<file path="src/rtl/apb_pkg.sv">
// Shared definitions for the two-port APB master: FSM encoding, default widths
// and the position of the slave-select address bit.
package apb_pkg;

    typedef enum logic [1:0] {
        ST_IDLE   = 2'd0,
        ST_SETUP  = 2'd1,
        ST_ACCESS = 2'd2,
        ST_RESP   = 2'd3
    } apb_state_e;

    localparam int DEF_ADD_WIDTH = 9;
    localparam int DEF_WIDTH     = 32;

    // The address MSB picks Slave_1 (0) or Slave_2 (1).
    function automatic int sel_bit_pos(input int add_width);
        return add_width - 1;
    endfunction

endpackage

</file>
<file path="src/rtl/apb_arb_master_rr_arb2.sv">
// Two-request round-robin arbiter; the last-grant bit only moves when a grant
// is actually taken.
module rr_arb2 (
    input  logic       Pclk,
    input  logic       Presetn,
    input  logic [1:0] req,
    input  logic       update,
    output logic [1:0] gnt
);

    logic last_reg;

    // On a tie the requester that was not granted last wins.
    for (genvar gi = 0; gi < 2; gi++) begin : g_gnt
        assign gnt[gi] = req[gi] & (~req[1-gi] | (last_reg != 1'(gi)));
    end

    always_ff @(posedge Pclk) begin
        if (!Presetn) begin
            last_reg <= 1'b1;
        end else if (update) begin
            last_reg <= gnt[1];
        end
    end

endmodule

</file>
<file path="src/rtl/apb_arb_master.sv">
// Two-port APB master: arbitrates two requesters onto a pair of APB slaves and
// returns one response strobe per accepted request.
module apb_arb_master
    import apb_pkg::*;
#(
    parameter int ADD_WIDTH = DEF_ADD_WIDTH,
    parameter int WIDTH     = DEF_WIDTH,
    parameter int TIMEOUT   = 16
) (
    input  logic                   Pclk,
    input  logic                   Presetn,
    input  logic                   m0_valid,
    output logic                   m0_ready,
    input  logic                   m0_write,
    input  logic [ADD_WIDTH-1:0]   m0_addr,
    input  logic [WIDTH-1:0]       m0_wdata,
    input  logic [WIDTH/8-1:0]     m0_strb,
    output logic                   m0_rsp_valid,
    input  logic                   m1_valid,
    output logic                   m1_ready,
    input  logic                   m1_write,
    input  logic [ADD_WIDTH-1:0]   m1_addr,
    input  logic [WIDTH-1:0]       m1_wdata,
    input  logic [WIDTH/8-1:0]     m1_strb,
    output logic                   m1_rsp_valid,
    output logic [WIDTH-1:0]       rsp_rdata,
    output logic                   rsp_err,
    output logic                   Psel1,
    output logic                   Psel2,
    output logic                   Penable,
    output logic                   Pwrite,
    output logic [WIDTH/8-1:0]     Pstrb,
    output logic [ADD_WIDTH-2:0]   Paddr,
    output logic [WIDTH-1:0]       Pwdata,
    input  logic [WIDTH-1:0]       Prdata1,
    input  logic [WIDTH-1:0]       Prdata2,
    input  logic                   Pready1,
    input  logic                   Pready2
);

    localparam int STRB_W  = WIDTH / 8;
    localparam int CNT_W   = $clog2(TIMEOUT + 1);
    localparam int SEL_BIT = sel_bit_pos(ADD_WIDTH);

    apb_state_e             state_reg;
    logic [CNT_W-1:0]       tmo_cnt_reg;
    logic                   gnt_id_reg;
    logic                   sel2_reg;
    logic                   write_reg;
    logic                   err_reg;
    logic [1:0]             rsp_valid_reg;
    logic                   psel1_reg;
    logic                   psel2_reg;
    logic                   penable_reg;
    logic                   pwrite_reg;
    logic [STRB_W-1:0]      pstrb_reg;
    logic [ADD_WIDTH-2:0]   paddr_reg;
    logic [WIDTH-1:0]       pwdata_reg;

    logic [1:0]             req;
    logic [1:0]             gnt;
    logic                   gnt_id;
    logic                   g_write;
    logic [ADD_WIDTH-1:0]   g_addr;
    logic [WIDTH-1:0]       g_wdata;
    logic [STRB_W-1:0]      g_strb;
    logic                   pready_sel;
    logic                   tmo_hit;

    // Requests are only visible to the arbiter in IDLE and outside reset, so
    // ready can never pulse during a transfer or while reset is held.
    assign req = (state_reg == ST_IDLE && Presetn) ? {m1_valid, m0_valid} : 2'b00;

    rr_arb2 u_arb (
        .Pclk    (Pclk),
        .Presetn (Presetn),
        .req     (req),
        .update  (|gnt),
        .gnt     (gnt)
    );

    assign m0_ready = gnt[0];
    assign m1_ready = gnt[1];

    assign gnt_id  = gnt[1];
    assign g_write = gnt_id ? m1_write : m0_write;
    assign g_addr  = gnt_id ? m1_addr  : m0_addr;
    assign g_wdata = gnt_id ? m1_wdata : m0_wdata;
    assign g_strb  = gnt_id ? m1_strb  : m0_strb;

    assign pready_sel = sel2_reg ? Pready2 : Pready1;
    assign tmo_hit    = (tmo_cnt_reg == CNT_W'(TIMEOUT - 1));

    always_ff @(posedge Pclk) begin
        if (!Presetn) begin
            state_reg     <= ST_IDLE;
            tmo_cnt_reg   <= '0;
            gnt_id_reg    <= 1'b0;
            sel2_reg      <= 1'b0;
            write_reg     <= 1'b0;
            err_reg       <= 1'b0;
            rsp_valid_reg <= 2'b00;
            psel1_reg     <= 1'b0;
            psel2_reg     <= 1'b0;
            penable_reg   <= 1'b0;
            pwrite_reg    <= 1'b0;
            pstrb_reg     <= '0;
            paddr_reg     <= '0;
            pwdata_reg    <= '0;
        end else begin
            rsp_valid_reg <= 2'b00;
            case (state_reg)
                ST_IDLE: begin
                    if (|gnt) begin
                        gnt_id_reg <= gnt_id;
                        write_reg  <= g_write;
                        sel2_reg   <= g_addr[SEL_BIT];
                        psel1_reg  <= ~g_addr[SEL_BIT];
                        psel2_reg  <= g_addr[SEL_BIT];
                        pwrite_reg <= g_write;
                        pstrb_reg  <= g_strb;
                        paddr_reg  <= g_addr[ADD_WIDTH-2:0];
                        pwdata_reg <= g_wdata;
                        err_reg    <= 1'b0;
                        state_reg  <= ST_SETUP;
                    end
                end
                ST_SETUP: begin
                    penable_reg <= 1'b1;
                    state_reg   <= ST_ACCESS;
                end
                ST_ACCESS: begin
                    // The count hitting TIMEOUT ends the transfer even if the
                    // slave never answers; the response then carries the error.
                    if (pready_sel || tmo_hit) begin
                        psel1_reg     <= 1'b0;
                        psel2_reg     <= 1'b0;
                        penable_reg   <= 1'b0;
                        pwrite_reg    <= 1'b0;
                        pstrb_reg     <= '0;
                        paddr_reg     <= '0;
                        pwdata_reg    <= '0;
                        err_reg       <= ~pready_sel;
                        rsp_valid_reg[gnt_id_reg] <= 1'b1;
                        tmo_cnt_reg   <= '0;
                        state_reg     <= ST_RESP;
                    end else begin
                        tmo_cnt_reg <= tmo_cnt_reg + CNT_W'(1);
                    end
                end
                ST_RESP: begin
                    err_reg   <= 1'b0;
                    state_reg <= ST_IDLE;
                end
                default: begin
                    state_reg <= ST_IDLE;
                end
            endcase
        end
    end

    assign m0_rsp_valid = rsp_valid_reg[0];
    assign m1_rsp_valid = rsp_valid_reg[1];
    assign rsp_err      = err_reg;

    // Slaves present read data for exactly the RESP cycle, so it is passed
    // straight through rather than registered.
    assign rsp_rdata = (state_reg == ST_RESP && !write_reg && !err_reg)
                     ? (sel2_reg ? Prdata2 : Prdata1) : '0;

    assign Psel1   = psel1_reg;
    assign Psel2   = psel2_reg;
    assign Penable = penable_reg;
    assign Pwrite  = pwrite_reg;
    assign Pstrb   = pstrb_reg;
    assign Paddr   = paddr_reg;
    assign Pwdata  = pwdata_reg;

endmodule

</file>
<file path="config.mk">
export PLATFORM = ihp-sg13g2
export DESIGN_NAME = apb_arb_master
export DESIGN_NICKNAME = d
export VERILOG_FILES = /design/src/rtl/apb_pkg.sv /design/src/rtl/apb_arb_master_rr_arb2.sv /design/src/rtl/apb_arb_master.sv
export SDC_FILE = /design/constraint.sdc
export NUM_CORES = 1
export LEC_CHECK = 0
export ABC_CLOCK_PERIOD_IN_PS = 1500
export BUFFER_PORTS_ARGS = -buffer_cell sg13g2_buf_2
export CAP_MARGIN = 20
export CORE_MARGIN = 20
export CORE_UTILIZATION = 42
export CTS_BUF_LIST = sg13g2_buf_16
export DETAILED_ROUTE_END_ITERATION = 10
export HOLD_SLACK_MARGIN = 0.03
export PLACE_DENSITY = 0.79
export SYNTH_ARGS = -nofsm -noshare
export SYNTH_HDL_FRONTEND = slang
export SYNTH_HIERARCHICAL = 1
export SYNTH_SLANG_ARGS = --single-unit
</file>
<file path="constraint.sdc">
create_clock -name Pclk -period 1.5 [get_ports Pclk]
set_input_delay 0 -clock Pclk [delete_from_list [all_inputs] [get_ports Pclk]]
set_output_delay 0 -clock Pclk [all_outputs]
set_load 0.02 [all_outputs]
</file>
### After elaboration in Yosys (flattened, before gate mapping)

Cells that the tools add are included.

| word-level totals | value |
|---|---|
| flip-flop bits (word level) | 62 |
| latch bits | 0 |
| bits in writable memories | 0 |
| bits in read-only memories | 0 |
| input port bits | 162 |
| memories | 0 |

| operators by class | value |
|---|---|
| add/sub/neg operators | 1 |
| $mul | 0 |
| divide/modulo/power cells | 0 |
| magnitude comparators | 2 |
| eq/ne operators | 6 |
| shift-type cells | 0 |
| muxes and demuxes | 34 |
| bitwise gates (word level) | 9 |
| reduce and logical (&&, ||, !) cells | 18 |

Operators with widths:

| kind | number |
|---|---|
| $mux 32 | 5 |
| $pmux 32 s2 | 1 |
| $mux 8 | 2 |
| $pmux 8 s2 | 1 |
| $mux 4 | 3 |
| $mux 1 | 9 |
| $mux 9 | 1 |
| $reduce_and 3->1 | 3 |
| $pmux 1 s2 | 4 |
| $pmux 2 s4 | 1 |
| $pmux 4 s2 | 1 |
| $mux 2 | 3 |
| $reduce_and 2->1 | 3 |
| $add 5x1->5 const B | 1 |
| $eq 5x4->1 const B | 1 |
| $mux 5 | 1 |
| $not 1->1 | 5 |
| $eq 2x2->1 const B | 2 |
| $logic_and 1x1->1 | 4 |
| $reduce_bool 2->1 | 2 |
| $pmux 1 s3 | 1 |
| $reduce_bool 3->1 | 1 |
| $and 1x1->1 | 2 |
| $eq 2x1->1 const B | 1 |
| 10 further kinds | 12 |

### Depth between registers and ports, before layout

Gate-level depths: netlist of the first run.

| logic depth | value |
|---|---|
| depth after elaboration | 10 |
| mapped depth | 13 |
| mapped depth without buffers | 9 |

### By module

The synthesis of the first run kept the hierarchy.

Modules (own cells, without submodules):

| module | times used | cells each | area each (um2) | sequential area each (um2) |
|---|---|---|---|---|
| apb_arb_master | 1 | 454 | 6,600.6 | 2,988.3 |
| rr_arb2 | 1 | 9 | 121.6 | 49.0 |

### Worst setup path before layout of the first run

No wires, ideal clock.

| path | value |
|---|---|
| kind | flip-flop to flip-flop |
| from | register state_reg[0] |
| to | register pwdata_reg[10] (netlist: Pwdata[10]) |
| setup time | 0.119 ns |
| data arrival time | 1.481 ns |
| required time | 1.381 ns |
| slack | -0.100 ns |
| stages on the path, launching flop included | 14 |
| path buffers | 4 |
| period minus slack after synthesis | 1.600 ns |
| cell sequence | dfrbpq_1 -> buf_1 -> nor2_2 -> and3_1 -> nand2_2 -> and2_1 -> buf_1 -> nor2_1 -> inv_1 -> nand3_1 -> buf_2 -> buf_2 -> nor2_1 -> a21o_1 |

| on the way | value |
|---|---|
| word-level cells in the longest chain between the ends | 9 |
| elaborated cells between the ends (all ways) | 18 |
| those cells by class | eq/ne (3); mux (4); bitwise (6); reduce/logical (5) |

RTL lines:

| what | line | source |
|---|---|---|
| from (decl) | apb_arb_master.sv:45 | `apb_state_e state_reg;` |
| from (signal assigned) | apb_arb_master.sv:96 | `state_reg <= ST_IDLE;` |
| from (signal assigned) | apb_arb_master.sv:125 | `state_reg <= ST_SETUP;` |
| from (signal assigned) | apb_arb_master.sv:130 | `state_reg <= ST_ACCESS;` |
| $logic_not 2->1 (*) | apb_arb_master.sv:72 | `assign req = (state_reg == ST_IDLE && Presetn) ? {m1_valid, m0_valid} : 2'b00;` |
| $logic_and 1x1->1 (*) | apb_arb_master.sv:72 |  |
| $mux 2 (*) | apb_arb_master.sv:72 |  |
| named net req[0] | apb_arb_master.sv:60 | `logic [1:0] req;` |
| $not 1->1 (*) | apb_arb_master_rr_arb2.sv:15 | `assign gnt[gi] = req[gi] & (~req[1-gi] \| (last_reg != 1'(gi)));` |
| $or 1x1->1 (*) | apb_arb_master_rr_arb2.sv:15 |  |
| $and 1x1->1 (*) | apb_arb_master_rr_arb2.sv:15 |  |
| named net m1_ready | apb_arb_master.sv:20 | `output logic m1_ready,` |
| $mux 32 or $reduce_or 2->1 (tied branches) | apb_arb_master.sv:88, apb_arb_master.sv:114 |  |
| $mux 32 or $ne 2x1->1 (tied branches) | - |  |
| $pmux 32 s2 or $reduce_and 3->1 (tied branches) | - |  |
| to (signal assigned) | apb_arb_master.sv:123 | `pwdata_reg <= g_wdata;` |
| to (decl) | apb_arb_master.sv:58 | `logic [WIDTH-1:0] pwdata_reg;` |

Mark *: on every way through the listed nets, which the timed path passes. The rest lies on a longest branch. The select of a mux whose other input is x is not followed.
A chain may end at the register's enable or synchronous reset.

### Final worst setup path of the first run

| path | value |
|---|---|
| from | register state_reg[0] |
| to | register paddr_reg[7] (netlist: Paddr[7]) |

| on the way | value |
|---|---|
| word-level cells in the longest chain between the ends | 9 |
| elaborated cells between the ends (all ways) | 18 |
| those cells by class | eq/ne (3); mux (4); bitwise (6); reduce/logical (5) |

RTL lines:

| what | line | source |
|---|---|---|
| $logic_not 2->1 (*) | apb_arb_master.sv:72 |  |
| $logic_and 1x1->1 (*) | apb_arb_master.sv:72 |  |
| $mux 2 (*) | apb_arb_master.sv:72 |  |
| named net req[0] | apb_arb_master.sv:60 |  |
| $not 1->1 | apb_arb_master_rr_arb2.sv:15 |  |
| $or 1x1->1 | apb_arb_master_rr_arb2.sv:15 |  |
| $and 1x1->1 | apb_arb_master_rr_arb2.sv:15 |  |
| $mux 9 or $reduce_or 2->1 (tied branches) | apb_arb_master.sv:87, apb_arb_master.sv:114 |  |
| $mux 8 or $ne 2x1->1 (tied branches) | - |  |
| $pmux 8 s2 or $reduce_and 3->1 (tied branches) | - |  |
| to (signal assigned) | apb_arb_master.sv:122 | `paddr_reg <= g_addr[ADD_WIDTH-2:0];` |
| to (decl) | apb_arb_master.sv:57 | `logic [ADD_WIDTH-2:0] paddr_reg;` |

Marked as above.

==> flow_summary_export.csv, run 1 <==
group,metric,value,unit
run_status,outcome,"complete, but fails checks",
run_status,violations,"max-fanout violations",
timing,fmax,696.8,MHz
grt,grt_start_max_net_pins,17,
grt,antenna_found_initial,0,
placed_design,post-place-ws,-0.05361,ns
critical_path,critPathLaunchType,"flip-flop",
yosys,yosysSeqAreaShare,0.4518,
die,die_h,166.5,µm
critical_path,cp_data_arrival_time,1.53,ns
die,row_count,32,
critical_path,crit_type,"reg2reg",
critical_path,worst-path-buf-inv,3,
clocking,root_buffer,"buf_16",
grt,grt_pass1_vias,4243,
finish,area_growth,54.66,%
routing,drc,0,
finish,stdcell_count,811,
power,p_switching,1218,µW
clocking,cts_sinks,62,
critical_path,path_max_fanout,8,
routing,vias_per_cell,5.080,
power,pwr-share-clk,0.379,
critical_path,critPathCaptureType,"flip-flop",
yosys,ys.flop_type,"dfrbpq_1",
timing,setup_viol,0,
timing,skew,0.004435,ns
die,die-area,0.02773,mm²
routing,vias,4120,
placed_design,portBuffers,246,
clocking,numCtsBuffers,17,
timing,rsz0062_at_grt,"yes",
timing,drv_fanout,1,
yosys,syn_area_per_cell,14.52,µm²
critical_path,crit_cells,11,
yosys,synth_top_cell_by_area,"dfrbpq_1",
timing,drv_slew,0,
clocking,cts_tree,"done",
die,core-area,0.01527,mm²
timing,period_needed,1.435,ns
finish,final_util,0.6808,
finish,finalNetCount,973,
routing,wl_metal2,9866,µm
clocking,clkLatencyLatePin,0.21,ns
critical_path,worstPathCellList,"nor2_2, and3_1, nand2_2, and2_2, nor2_2, inv_1, nand3_1, buf_2, buf_4, nor2_1, a21o_1",
grt,grt_first_pass_wirelength,30150,µm
critical_path,max_stage_delay,0.18,ns
placed_design,dpl.hpwl,17510,µm
yosys,synth_area,0.006722,mm²
placed_design,dp.cells,786,
routing,metal3_length,9984,µm
timing,setup_slack,0.06477,ns
power,power.share.sequential,0.437,
grt,grt_use_total,0.09763,
die,start_util,0.4402,
routing,wl_metal4,674,µm
routing,top_layer,"Metal4",
critical_path,cp_top_family,"simple AND/OR/NAND/NOR gates",
power,p_leak,0.3875,µW
critical_path,cp_common_cell,"nor2_2",
routing,drt-total-wl,20530,µm
yosys,ys_seq_elements,62,
yosys,synth.area.top_cells,"dfrbpq_1 45%, a21oi_1 11%, a21o_1 9.4%",
timing,hold_viol_final,0,
placed_design,gp_congestion,0.6650,
power,ir_worst_vdd,14040,µV
routing,post_drt_wl_per_cell,25.31,µm
critical_path,required,1.59,ns
yosys,yosysWarnings,4,
timing,worst_pin_slew,0.2250,ns
critical_path,critPathSlowestCell,"dfrbpq_1",
timing,timing.setup.tns,0,ns
worst_hold_path,min_path_type,"in2reg",
routing,postRouteAntennaNets,0,
clocking,htreeDepth,4,
die,die_x,166.5,µm
power,p_per_area,561.2,mW/mm²
finish,largest_register_ffs,32,
finish,drive_gt1_frac,0.3625,
power,intPower,4616,µW
timing,relSlewSlack,0.9102,
yosys,synth_top_area_frac,0.4518,
die,io_pins,247,
yosys,syn_inst,463,
power,swShare,0.2087,
clocking,cts_buffer_depth,2,
routing,detail_route.iter0.violations,263,
critical_path,reg2regPathDepth,11,
power,combPwrFrac,0.184,
worst_hold_path,hold_depth,4,
grt,overflow,0,
routing,firstDrtPassIters,4,
run,max_cap_violations,0,
die,nWellTaps,0,
finish,diodes,0,
clocking,cts.clk_slew.worst_paths,0.02,ns
yosys,yosysUniqueCellTypes,27,
timing,period_share,0.9568,
[worst paths after layout]
check | startpoint | end | slack, ns
setup reg to reg | state_reg[0] | Paddr[7] | 0.06
hold / removal | m1_wdata[21] | Pwdata[21] | 0.06
hold reg to reg | tmo_cnt_reg[4] | tmo_cnt_reg[4] | 0.27
setup / recovery | state_reg[0] | Paddr[7] | 0.06
[repair_timing]
item                                   CTS  global route
hold buffers                             1             0
endpoints found under the hold margin    1             0
setup buffers                            0             5
setup endpoints to repair               35            44
resized for setup                        5            22
pin swaps                                1             4
[power groups by stage]
stage / Sequential, µW / Combinational, µW / Clock, µW
after floorplan: 2630 / 525 / 0
after global placement: 2560 / 972 / 0
after detailed placement: 2570 / 1010 / 0
after CTS: 2550 / 1020 / 2240
after global routing: 2560 / 1170 / 2310
final: 2550 / 1070 / 2210
[cells in the mapped netlist (3+ instances only)]
cell and number:
a22oi_1 6, o21ai_1 7, nor3_1 3, a21o_1 50
nor2_1 86, buf_4 3, dfrbpq_1 62, nand2b_1 5
nand3_1 3, buf_2 7, nor2b_1 52, buf_1 27
a21oi_1 83, buf_8 3, and2_1 35, inv_1 9
nand2_1 7
[through the flow]
stage	hold WS (ns)	area, µm²	total power (µW)
3_3_place_gp	0.1875	9451	3530
2_1_floorplan	0.08069	7189	3156
6_report	0.05596	10400	5834
3_5_place_dp	0.1908	9466	3571
5_1_grt	0.04832	10400	6039
4_1_cts	0.03670	10270	5811
[final cells by class]
type / instances / area (µm²)
Clock buffer: 17 / 771.1
Multi-Input combinational cell: 350 / 3253
Timing Repair Buffer: 309 / 2825
Clock inverter: 2 / 10.89
Tie cell: 62 / 450.0
Fill cell: 757 / 4873
Inverter: 9 / 48.99
Sequential cell: 62 / 3037
[per-layer routing]
layer   up-vias  track usage
Metal1     2226            -
Metal2     1804       0.2272
Metal3       90       0.1666
Metal4        0     0.003398
Metal5        -            0
[cells in the final DEF (no fill, tap or decap), types with 2 or more instances in the layout]
cell      Yosys  routed
nand2b_1      5       5
dfrbpq_1     62      62
nor2_1       86      85
nor4_1        2       2
and2_1       35      34
a21o_1       50      50
nor3_1        3       3
o21ai_1       7       7
mux2_1        2       2
buf_16        0      17
and3_1        2       2
a21oi_1      83      83
nand4_1       2       2
buf_2         7     264
nor2_2        1       2
buf_4         3       4
inv_1         9      11
nor2b_1      52      52
nand2_1       7       7
a22oi_1       6       6
tiehi         2      62
nand3_1       3       3
buf_1        27      36
buf_8         3       4
[logic make-up (layout without fill, tap and decap cells)]
logic type	count (synthesis)	after routing	share of synthesized area
multiplexers	2	2	0.005398
AO/OA/AOI/OAI	147	147	0.2278
AND/OR/NAND/NOR	201	201	0.2499
flip-flops	62	62	0.4518
buffers and inverters	49	337	0.06289
other	2	62	0.002159
[tightest hold or removal path: stages]
cell and delay (ns):
buf_2 0.06, a21oi_1 0.07, nor2_1 0.03, a21o_1 0.07
(Power assumes the default switching activity.)
==> run 2: changes to the inputs <==
--- a/config.mk
+++ b/config.mk
@@ -9,11 +9,11 @@
 export BUFFER_PORTS_ARGS = -buffer_cell sg13g2_buf_2
 export CAP_MARGIN = 20
 export CORE_MARGIN = 20
-export CORE_UTILIZATION = 42
+export CORE_UTILIZATION = 35
 export CTS_BUF_LIST = sg13g2_buf_16
 export DETAILED_ROUTE_END_ITERATION = 10
 export HOLD_SLACK_MARGIN = 0.03
-export PLACE_DENSITY = 0.79
+export PLACE_DENSITY = 0.68
 export SYNTH_ARGS = -nofsm -noshare
 export SYNTH_HDL_FRONTEND = slang
 export SYNTH_HIERARCHICAL = 1
==> run 2 against run 1 <==
Against the previous run:
- the run still ends with max-fanout violations unresolved
- routed wire length rose by 0.12%
- utilization fell by 10 points
- critical path depth is 1 lower
- die area rose by 15%
- highest routed layer is now Metal5
==> flow_summary_export.csv, run 2 (same netlist as run 1, synthesis figures left out) <==
group,metric,value,unit
grt,grt_pass1_vias,4183,
grt,antenna_found_initial,0,
critical_path,critPathSlowestCell,"buf_8",
critical_path,path_max_fanout,8,
critical_path,worst-path-buf-inv,2,
routing,drt-total-wl,20550,µm
placed_design,portBuffers,246,
routing,post_drt_wl_per_cell,25.34,µm
power,p_leak,0.5560,µW
critical_path,worstPathCellList,"nor2_2, and3_1, nand2_2, and2_2, nor2_2, a22oi_1, o21ai_1, buf_8, buf_16, a21o_1",
routing,detail_route.iter0.violations,192,
worst_hold_path,min_path_type,"in2reg",
routing,firstDrtPassIters,4,
critical_path,critPathCaptureType,"flip-flop",
power,p_per_area,560.4,mW/mm²
critical_path,critPathLaunchType,"flip-flop",
timing,relSlewSlack,0.8824,
grt,grt_start_max_net_pins,17,
timing,drv_fanout,1,
die,io_pins,247,
placed_design,dp.cells,782,
clocking,cts_tree,"done",
grt,overflow,0,
clocking,htreeDepth,4,
critical_path,required,1.59,ns
die,row_count,35,
timing,drv_slew,0,
run_status,violations,"max-fanout violations",
routing,drc,0,
clocking,cts.clk_slew.worst_paths,0.02,ns
critical_path,max_stage_delay,0.19,ns
finish,drive_gt1_frac,0.3625,
finish,largest_register_ffs,32,
timing,holdWs,0.05416,ns
timing,period_share,0.9343,
run,max_cap_violations,0,
finish,final_cell_area,0.01054,mm²
timing,rsz0062_at_grt,"yes",
die,start_util,0.3676,
critical_path,cp_common_cell,"nor2_2",
timing,skew,0.01360,ns
finish,final_common_cell,"buf_2",
placed_design,gp_congestion,0.6146,
timing,fmax,713.5,MHz
power,ir_worst_vdd,9475,µV
clocking,cts_sinks,62,
clocking,numCtsBuffers,17,
run_status,outcome,"complete, but fails checks",
routing,vias_per_cell,4.983,
critical_path,cp_data_arrival_time,1.49,ns
die,nWellTaps,0,
placed_design,placed_area,0.009468,mm²
routing,vias,4041,
finish,area_growth,56.76,%
finish,stdcell_count,811,
die,core-area,0.01829,mm²
finish,finalNetCount,973,
die,die_h,178.6,µm
critical_path,crit_type,"reg2reg",
finish,final_util,0.5762,
placed_design,dpl.hpwl,17690,µm
critical_path,cp_top_family,"simple AND/OR/NAND/NOR gates",
grt,grt_first_pass_wirelength,29740,µm
die,die_x,178.6,µm
clocking,cts_buffer_depth,2,
routing,postRouteAntennaNets,0,
clocking,clkLatencyLatePin,0.21,ns
timing,worst_pin_slew,0.2948,ns
timing,setup_viol,0,
clocking,root_buffer,"buf_16",
die,die-area,0.03189,mm²
grt,grt_use_total,0.08413,
timing,period_needed,1.401,ns
finish,diodes,0,
timing,hold_viol_final,0,
finish,mostFrequentLayoutCells,"258 x buf_2, 85 x nor2_1, 83 x a21oi_1",
## run 2: cell types whose count changed in the layout (fill, tap and decap cells not counted), sizes merged
cell	previous run	this run
buf	325	324
dlygate4sd3	1	2
## run 2: through the flow
stage               setup WS, ns  power (µW)  TNS (ns)
global placement        -0.08408        3549    -1.376
finish                   0.09852        5906         0
CTS                      0.01363        5853         0
floorplan                0.01044        3156         0
detailed placement       -0.1622        3581    -3.541
global route            -0.04044        6124   -0.4866
## run 2: final cells by class
cell class / instances / area [µm²]
Clock inverter: 2 / 10.89
Timing Repair Buffer: 309 / 2963
Clock buffer: 17 / 771.1
Tie cell: 62 / 450.0
Inverter: 9 / 50.80
Sequential cell: 62 / 3039
Fill cell: 1058 / 7751
Multi-Input combinational cell: 350 / 3253
## run 2: routing by layer
layer / up-vias / wire [µm] / GRT usage
Metal4: 6 / 235 / 0.0007158
Metal5: - / 25 / 0
Metal2: 1755 / 11220 / 0.2116
Metal3: 66 / 9064 / 0.1331
Metal1: 2214 / - / -
## run 2: worst paths after layout
kind,start,to,slack (ns),cells past startpoint
setup / recovery,state_reg[0],Pwdata[24],0.1,10
hold / removal,m1_addr[1],Paddr[1],0.05,4
setup reg to reg,state_reg[0],Pwdata[24],0.1,10
hold reg to reg,tmo_cnt_reg[4],tmo_cnt_reg[4],0.27,2
## run 2: power breakdown
part	internal [µW]	switching [µW]
clock	1630	600
sequential	2480	61.6
combinational	546	578
## run 2: timing repair
item                                   in CTS  in global routing
pin swaps                                   1                 13
endpoints found under the hold margin       1                  1
setup endpoints to repair                  39                 41
setup buffers                               3                  5
gates resized for setup                     4                 28
hold buffers                                1                  1
## run 2: worst min-delay path: cells and delay by family
family	cells	cell delay, ns
buffers and inverters	1	0.06
AO/OA/AOI/OAI	2	0.14
AND/OR/NAND/NOR	1	0.03
==> run 3: changes to the inputs <==
--- a/config.mk
+++ b/config.mk
@@ -14,6 +14,8 @@
 export DETAILED_ROUTE_END_ITERATION = 10
 export HOLD_SLACK_MARGIN = 0.03
 export PLACE_DENSITY = 0.68
+export SETUP_SLACK_MARGIN = 0.5
+export SKIP_LAST_GASP = 1
 export SYNTH_ARGS = -nofsm -noshare
 export SYNTH_HDL_FRONTEND = slang
 export SYNTH_HIERARCHICAL = 1
==> run 3 against run 2 <==
Against the previous run:
- the run still ends with max-fanout violations unresolved
- cell count increased by 0.99%
- register-to-register slack improved by 0.06 ns
- first-iteration DRC count increased by 22%
- combinational power increased by 17%
- hold slack improved by 0.0052 ns
- flip-flop and latch count unchanged
- utilization increased by 4.0 points
- routed wire length increased by 3.6%
- critical path type unchanged
==> flow_summary_export.csv, run 3 (same netlist as run 1, synthesis figures left out) <==
group,metric,value,unit
clocking,numCtsBuffers,17,
die,die_h,178.6,µm
timing,drv_fanout,1,
die,row_count,35,
grt,grt_start_max_net_pins,17,
clocking,cts_tree,"done",
die,die_x,178.6,µm
finish,final_util,0.6159,
clocking,root_buffer,"buf_16",
critical_path,reg2regPathDepth,10,
routing,firstDrtPassIters,4,
grt,overflow,0,
run_status,violations,"max-fanout violations",
timing,period_share,0.8966,
routing,post_drt_wl_per_cell,26.00,µm
timing,hold_viol_final,0,
critical_path,timing.rr.end,"Pwrite",
routing,vias_per_cell,5.162,
grt,grt_first_pass_wirelength,29740,µm
finish,drive_gt1_frac,0.4164,
timing,worst_pin_slew,0.1988,ns
critical_path,critPathLaunchType,"flip-flop",
clocking,cts_sinks,62,
timing,holdWs,0.05931,ns
worst_hold_path,min_path_type,"in2reg",
clocking,cts.clk_slew.worst_paths,0.02,ns
routing,drc,0,
critical_path,r2r_slack,0.16,ns
clocking,cts_buffer_depth,2,
power,p_per_area,539.7,mW/mm²
routing,drt-total-wl,21300,µm
grt,grt_use_total,0.08419,
timing,rsz0062_at_grt,"yes",
placed_design,dpl.hpwl,17380,µm
power,p_leak,0.5398,µW
critical_path,cp-endpoint,"Pwrite",
die,io_pins,247,
run,max_cap_violations,0,
grt,grt_pass1_vias,4286,
grt,antenna_found_initial,0,
die,die-area,0.03189,mm²
timing,setup_slack,0.1552,ns
die,nWellTaps,0,
critical_path,critPathCaptureType,"flip-flop",
critical_path,cp_data_arrival_time,1.43,ns
finish,final_common_cell,"buf_2",
power,ir_worst_vdd,10540,µV
critical_path,required,1.59,ns
timing,skew,0.004109,ns
die,core-area,0.01829,mm²
die,start_util,0.3676,
placed_design,placed_area,0.009439,mm²
placed_design,post-place-ws,-0.08413,ns
critical_path,crit_type,"reg2reg",
run_status,outcome,"complete, but fails checks",
placed_design,portBuffers,246,
timing,period_needed,1.345,ns
finish,area_growth,67.56,%
power,power.total,6079,µW
finish,mostFrequentLayoutCells,"248 x buf_2, 82 x a21oi_1, 74 x nor2_1",
critical_path,startpoint,"state_reg[1]",
routing,detail_route.iter0.violations,235,
finish,final_cell_area,0.01126,mm²
timing,setup_viol,0,
timing,relSlewSlack,0.9207,
critical_path,worstReg2RegStart,"state_reg[1]",
timing,fmax,743.6,MHz
placed_design,gp_congestion,0.6266,
finish,largest_register_ffs,32,
timing,drv_slew,0,
finish,diodes,0,
clocking,clkLatencyLatePin,0.21,ns
routing,vias,4228,
finish,finalNetCount,981,
clocking,htreeDepth,4,
routing,postRouteAntennaNets,0,
critical_path,path_max_fanout,7,
## run 3: cell types whose count changed in the layout (fill, tap and decap cells not counted), moves of 3 or more
cell,delta
buf_1,-19
buf_16,+3
buf_2,-10
buf_4,+6
buf_8,+29
nor2_1,-11
nor2_2,+11
## run 3: report_power, final
part	internal, µW	switching, µW
clock network	1630	588
registers	2490	60.7
logic	694	615
total	4810	1260
## run 3: worst min path at each step
stage,start,end,slack (ns),cells after the start
after floorplan,Presetn,u_arb/last_reg,0.08,1
after global placement,Presetn,tmo_cnt_reg[4],0.18,3
after detailed placement,Presetn,tmo_cnt_reg[4],0.19,3
after CTS,m1_wdata[29],Pwdata[29],0.04,4
after global routing,m1_wdata[1],Pwdata[1],0.05,4
final,m1_wdata[29],Pwdata[29],0.06,4
## run 3: what timing repair did
action                                  in CTS  in global routing
endpoints found under the hold margin        1                  0
hold buffers                                 1                  0
endpoints found under the setup margin      87                 89
setup buffers                                9                  9
pin swaps                                   32                 38
resized for setup                           82                 51
gates cloned                                 0                  0
## run 3: routing by layer
layer / GRT usage / up-vias / wire [µm]
Metal1: - / 2242 / -
Metal2: 0.1976 / 1918 / 10860
Metal3: 0.1447 / 68 / 10080
Metal4: 0 / 0 / 355
Metal5: 0 / - / 0
## run 3: worst max-delay path: stages, from the launching register on
cell	delay [ns]
dfrbpq_2	0.18
nor2_2	0.08
and3_2	0.17
nand2b_1	0.06
and2_2	0.10
nor2_2	0.10
a22oi_1	0.07
o21ai_1	0.10
buf_8	0.16
buf_8	0.08
a21o_1	0.10
## run 3: layout make-up
type,count,area [µm²]
tie cells,62,450.0
fillers,973,7025
clock buffers,17,771.1
inverters,9,52.62
multi-input cells,350,3311
clock inverters,2,10.89
repair buffers,317,3625
flip-flops and latches,62,3043
## run 3: per-stage QoR
step / setup TNS, ns / cells
2_1_floorplan: 0 / 523
3_3_place_gp: -0.4815 / 781
3_5_place_dp: -1.686 / 781
4_1_cts: 0 / 810
5_1_grt: 0 / 819
6_report: 0 / 819
